<file path="src/rtl/shift_reg_ctrl_pkg.sv">
// shift_reg_ctrl_pkg
// Shared encodings for the shift register command sequencer:
//   OP_*  : command opcodes on cmd_op
//   S_*   : mode-select values driven on s to the 4-bit universal shift register
//   state_t : sequencer state encoding
package shift_reg_ctrl_pkg;

    localparam logic [1:0] OP_LOAD = 2'b00;
    localparam logic [1:0] OP_SHU  = 2'b01;
    localparam logic [1:0] OP_SHD  = 2'b10;
    localparam logic [1:0] OP_ROT  = 2'b11;

    localparam logic [1:0] S_HOLD  = 2'b00;
    localparam logic [1:0] S_UP    = 2'b01;
    localparam logic [1:0] S_DOWN  = 2'b10;
    localparam logic [1:0] S_LOAD  = 2'b11;

    typedef enum logic [1:0] {
        ST_IDLE  = 2'd0,
        ST_LOAD  = 2'd1,
        ST_SHIFT = 2'd2,
        ST_DONE  = 2'd3
    } state_t;

endpackage

</file>
<file path="src/rtl/shift_reg_ctrl_step_cnt.sv">
// shift_step_cnt
// 3-bit loadable down-counter tracking the remaining shift steps.
// Ports:
//   i_clk   clock
//   i_rst   synchronous active-high reset
//   i_load  load i_cnt (takes priority over i_dec)
//   i_cnt   step count to load
//   i_dec   decrement by one (saturates at zero)
//   o_last  count equals 1, i.e. the current step is the final one
module shift_step_cnt (
    input  logic       i_clk,
    input  logic       i_rst,
    input  logic       i_load,
    input  logic [2:0] i_cnt,
    input  logic       i_dec,
    output logic       o_last
);

    logic [2:0] r_cnt;

    always_ff @(posedge i_clk) begin
        if (i_rst) begin
            r_cnt <= 3'd0;
        end else if (i_load) begin
            r_cnt <= i_cnt;
        end else if (i_dec && (r_cnt != 3'd0)) begin
            r_cnt <= r_cnt - 3'd1;
        end
    end

    assign o_last = (r_cnt == 3'd1);

endmodule

</file>
<file path="src/rtl/shift_reg_ctrl.sv">
// shift_reg_ctrl
// Command sequencer for a 4-bit universal shift register. Accepts one command
// per valid/ready handshake, drives mode select / serial / parallel inputs for
// the required number of cycles, then pulses done with the register contents.
// Optional feature macro: SHIFT_REG_CTRL_ROT_EN (op 11 rotates toward q[3];
// when undefined op 11 completes immediately with err).
// Ports:
//   clk, reset            clock and synchronous active-high reset
//   cmd_valid/cmd_ready   command handshake
//   cmd_op/cnt/data/fill  command fields, latched on acceptance
//   q                     register contents fed back
//   s, sr, sl, p          register control inputs
//   busy, done, err       status; done/err are one-cycle pulses
//   result                q at done, held until the next done
module shift_reg_ctrl
    import shift_reg_ctrl_pkg::*;
(
    input  logic       clk,
    input  logic       reset,
    input  logic       cmd_valid,
    output logic       cmd_ready,
    input  logic [1:0] cmd_op,
    input  logic [2:0] cmd_cnt,
    input  logic [3:0] cmd_data,
    input  logic       cmd_fill,
    input  logic [3:0] q,
    output logic [1:0] s,
    output logic       sr,
    output logic       sl,
    output logic [3:0] p,
    output logic       busy,
    output logic       done,
    output logic       err,
    output logic [3:0] result
);

    state_t     r_state;
    logic [1:0] r_op;
    logic       r_fill;
    logic [1:0] r_s;
    logic [3:0] r_p;
    logic       r_done;
    logic       r_err;
    logic [3:0] r_result;

    logic       w_accept;
    logic       w_last;
    logic       w_rot_en;
    logic       w_bad_op;
    logic [1:0] w_shift_s;

`ifdef SHIFT_REG_CTRL_ROT_EN
    assign w_rot_en = 1'b1;
`else
    assign w_rot_en = 1'b0;
`endif

    assign cmd_ready = (r_state == ST_IDLE) && !reset;
    assign w_accept  = cmd_valid && cmd_ready;

    // Unsupported rotate skips straight to DONE without touching the register.
    assign w_bad_op  = (cmd_op == OP_ROT) && !w_rot_en;
    assign w_shift_s = (cmd_op == OP_SHD) ? S_DOWN : S_UP;

    shift_step_cnt u_step_cnt (
        .i_clk  (clk),
        .i_rst  (reset),
        .i_load (w_accept),
        .i_cnt  (cmd_cnt),
        .i_dec  (r_state == ST_SHIFT),
        .o_last (w_last)
    );

    always_ff @(posedge clk) begin
        if (reset) begin
            r_state  <= ST_IDLE;
            r_op     <= OP_LOAD;
            r_fill   <= 1'b0;
            r_s      <= S_HOLD;
            r_p      <= 4'd0;
            r_done   <= 1'b0;
            r_err    <= 1'b0;
            r_result <= 4'd0;
        end else begin
            r_done <= 1'b0;
            r_err  <= 1'b0;
            case (r_state)
                ST_IDLE: begin
                    if (w_accept) begin
                        r_op   <= cmd_op;
                        r_fill <= cmd_fill;
                        r_p    <= cmd_data;
                        if (cmd_op == OP_LOAD) begin
                            r_state <= ST_LOAD;
                            r_s     <= S_LOAD;
                        end else if (w_bad_op || (cmd_cnt == 3'd0)) begin
                            r_state <= ST_DONE;
                            r_done  <= 1'b1;
                            r_err   <= w_bad_op;
                        end else begin
                            r_state <= ST_SHIFT;
                            r_s     <= w_shift_s;
                        end
                    end
                end
                ST_LOAD: begin
                    r_state <= ST_DONE;
                    r_s     <= S_HOLD;
                    r_done  <= 1'b1;
                end
                ST_SHIFT: begin
                    if (w_last) begin
                        r_state <= ST_DONE;
                        r_s     <= S_HOLD;
                        r_done  <= 1'b1;
                    end
                end
                ST_DONE: begin
                    r_result <= q;
                    r_state  <= ST_IDLE;
                end
                default: begin
                    r_state <= ST_IDLE;
                    r_s     <= S_HOLD;
                end
            endcase
        end
    end

    // Serial inputs follow the latched fill; rotate feeds q[3] back into q[0].
    always_comb begin
        sr = 1'b0;
        sl = 1'b0;
        if (r_state == ST_SHIFT) begin
            case (r_op)
                OP_SHU:  sr = r_fill;
                OP_SHD:  sl = r_fill;
                OP_ROT:  sr = w_rot_en & q[3];
                default: ;
            endcase
        end
    end

    assign s    = r_s;
    assign p    = r_p;
    assign busy = (r_state != ST_IDLE);
    assign done = r_done;
    assign err  = r_err;
    // During the done cycle q already holds the final value, so present it
    // directly; the registered copy takes over afterwards.
    assign result = r_done ? q : r_result;

endmodule

</file>
<file path="config.mk">
export PLATFORM = asap7
export DESIGN_NAME = shift_reg_ctrl
export DESIGN_NICKNAME = d
export VERILOG_FILES = /design/src/rtl/shift_reg_ctrl_pkg.sv /design/src/rtl/shift_reg_ctrl_step_cnt.sv /design/src/rtl/shift_reg_ctrl.sv
export SDC_FILE = /design/constraint.sdc
export NUM_CORES = 1
export LEC_CHECK = 0
export BUFFER_PORTS_ARGS = -buffer_cell BUFx2_ASAP7_75t_R
export CAP_MARGIN = 20
export CORE_UTILIZATION = 40
export CORNER = BC
export CTS_CLUSTER_SIZE = 10
export DETAILED_ROUTE_END_ITERATION = 7
export GPL_ROUTABILITY_DRIVEN = 1
export PLACE_DENSITY = 0.75
export SYNTH_ARGS = -nofsm -noshare
export SYNTH_HDL_FRONTEND = slang
export SYNTH_SLANG_ARGS = --single-unit
</file>
<file path="constraint.sdc">
# times in ps, capacitances in fF
create_clock -name clk -period 240 [get_ports clk]
set_clock_uncertainty 15 [all_clocks]
set_input_delay 48 -clock clk [delete_from_list [all_inputs] [get_ports clk]]
set_output_delay 48 -clock clk [all_outputs]
set_load 1 [all_outputs]
</file>
==> results.sh <==
export IMPL_cts_tree="done"
export IMPL_clk_latency_ps=33
export IMPL_synth_top_cell_area_share=0.399
export IMPL_h_tree_depth=1
export IMPL_grt_pass1_vias=1089
export IMPL_grt_max_degree=15
export IMPL_period_minus_slack_ps=224
export IMPL_ios=33
export IMPL_gp_congestion=0.486
export IMPL_globalRouteTotalUtil=0.0518
export IMPL_grt_first_pass_wirelength_um=450
export IMPL_core_um2=35.6
export IMPL_reg2regPathDepth=5
export IMPL_cts_num_sinks=20
export IMPL_antenna_left=0
export IMPL_synth_fp_nets=135
export IMPL_synth_area_um2=14.6
export IMPL_p_leak_nw=11.1
export IMPL_place_area_um2=17.8
export IMPL_finalHoldViolations=0
export IMPL_endpoint_kind="primary output"
export IMPL_drive_above_1_share=0.453
export IMPL_yosys_top_cells_count="DFFHQNx1 (20), INVx1 (17), NAND2x1 (11)"
export IMPL_overflow=0
export IMPL_cts_root_buf="BUFx2"
export IMPL_cp_arrival_ps=161
export IMPL_insertedDiodeCount=0
export IMPL_design_area_um2=18.0
export IMPL_wl_um=268
export IMPL_synth_area_top_cells="DFFHQNx1 (40%), NAND2x1 (6.6%), AND3x1 (6.0%)"
export IMPL_ys_warn_count=1
export IMPL_firstDrtPassIters=2
export IMPL_start_util=0.411
export IMPL_finalSetupTns_ps=0
export IMPL_dieArea_um2=64.7
export IMPL_vias=1092
export IMPL_syn_inst=118
export IMPL_powerDensity_nw_per_um2=15800
export IMPL_clockBufferDepth=2
export IMPL_yosysUniqueCellTypes=27
export IMPL_areaGrowthSynthToFinish_pct=23.1
export IMPL_drv_slew=0
export IMPL_period_share=0.932
export IMPL_ir_drop_mv=3.75
export IMPL_drtIter0Drc=23
export IMPL_synth_flop_cell="DFFHQNx1"
export IMPL_maxCapViolCount=0
export IMPL_ctsResizeCount=0
export IMPL_hpwlAfterDp_um=213
export IMPL_postCtsSetupRepairBufs=0
export IMPL_crit_fanout=6
export IMPL_viasPerCell=5.69
export IMPL_crit_type="reg -> out"
export IMPL_final_net_count=167
export IMPL_drc_errors=0
export IMPL_io_buffers=32
export IMPL_fill_cells=197
export IMPL_cp_required_ps=177
export IMPL_synth_top_cell_by_area="DFFHQNx1"
export IMPL_wl_per_cell_um=1.40
export IMPL_fmax_mhz=4470
export IMPL_avgSynthCellArea_um2=0.124
export IMPL_setup_viol=0
export IMPL_synth_seq_area_share=0.399
export IMPL_worst_pin_slew_ps=57.2
export IMPL_ys_ff_latch=20
export IMPL_die_h_um=8.05
export IMPL_dieWidth_um=8.05
export IMPL_clk_pin_slew_ps=24
export IMPL_postCtsHoldBufs=0
export IMPL_async_flop_share=0
export IMPL_rows=22
export IMPL_min_path_type="in -> reg"
export IMPL_outcome="finished, final reports clean"
export IMPL_final_core_util=0.506
export IMPL_rsz0062_at_grt="no"
export IMPL_synth_most_common_cell="DFFHQNx1"
export IMPL_relSlewSlack=0.821
export IMPL_min_delay_path_depth=2
export IMPL_cts_buffers=3
export IMPL_start_kind="flop"
registers in the layout, summed over array words and instances (netlist names):
signal and flops:
err 1, r_op 2, s 2, r_state 2
r_fill 1, p 4, u_step_cnt.r_cnt 3, r_result 4
done 1
metal layers:
layer,vias to the layer above,track usage,wire [um]
M1,461,-,-
M2,554,0.103,102
M3,63,0.103,121
M4,14,0.0340,35
M5,0,0.0126,8
M6,0,0,0
M7,-,0,0
final timing paths:
| path | slack, ps | end | from |
|---|---|---|---|
| worst min-delay path | 10 | p[3] | cmd_data[3] |
| worst min register to register | 32 | s[0] | s[0] |
| worst max register to register | 44 | s[1] | r_state[1] |
| worst max-delay path | 16 | sl | r_state[1] |
cell families after synthesis:
group	synth area share
and+or+nand+nor	0.280
AOI/OAI and AO/OA	0.201
buffers and inverters	0.0997
DFF	0.399
xor gates and xnor gates	0.0110
adders and majority gates	0.00897
layout make-up:
type / instances / area (um2) / area share
clock buffer: 3 / 0.219 / 0.0121
inverter: 18 / 0.831 / 0.0462
multi-input combinational: 73 / 7.33 / 0.407
sequential: 20 / 5.83 / 0.324
tap: 44 / 1.28 / 0.0713
timing repair buffer: 34 / 2.51 / 0.139
placed cells by master (no fill, tap or decap), types with 4 or more instances in the layout:
cell and instances:
OR3x1 5, AND2x2 4, NAND2x1 11, AO21x2 6
DFFHQNx1 20, OA211x2 5, OA21x2 6, INVx1 17
AND3x1 10, BUFx2 35
worst max-delay path: stages (launching register included):
cell and delay [ps]:
DFFHQNx1 54, INVx1 25, AND5x1 33, BUFx2 15
metrics by stage:
step,hold slack [ps],setup slack (ps),total power [mW],std cells
3_3_place_gp,31.9,41.1,0.236,189
4_1_cts,10.7,15.8,0.287,192
6_report,10.5,16.3,0.285,192
3_5_place_dp,31.7,39.4,0.236,189
5_1_grt,10.1,9.71,0.294,192
2_1_floorplan,31.5,59.2,0.216,118
power by group:
part	switching, mW	total (mW)	internal [mW]	leakage [nW]
registers	0.00867	0.148	0.140	3.26
clock network	0.0366	0.0538	0.0172	0.130
logic	0.0368	0.0825	0.0457	7.72
total	0.0821	0.285	0.203	11.1
No activity file was read; power rests on OpenSTA's default activity.
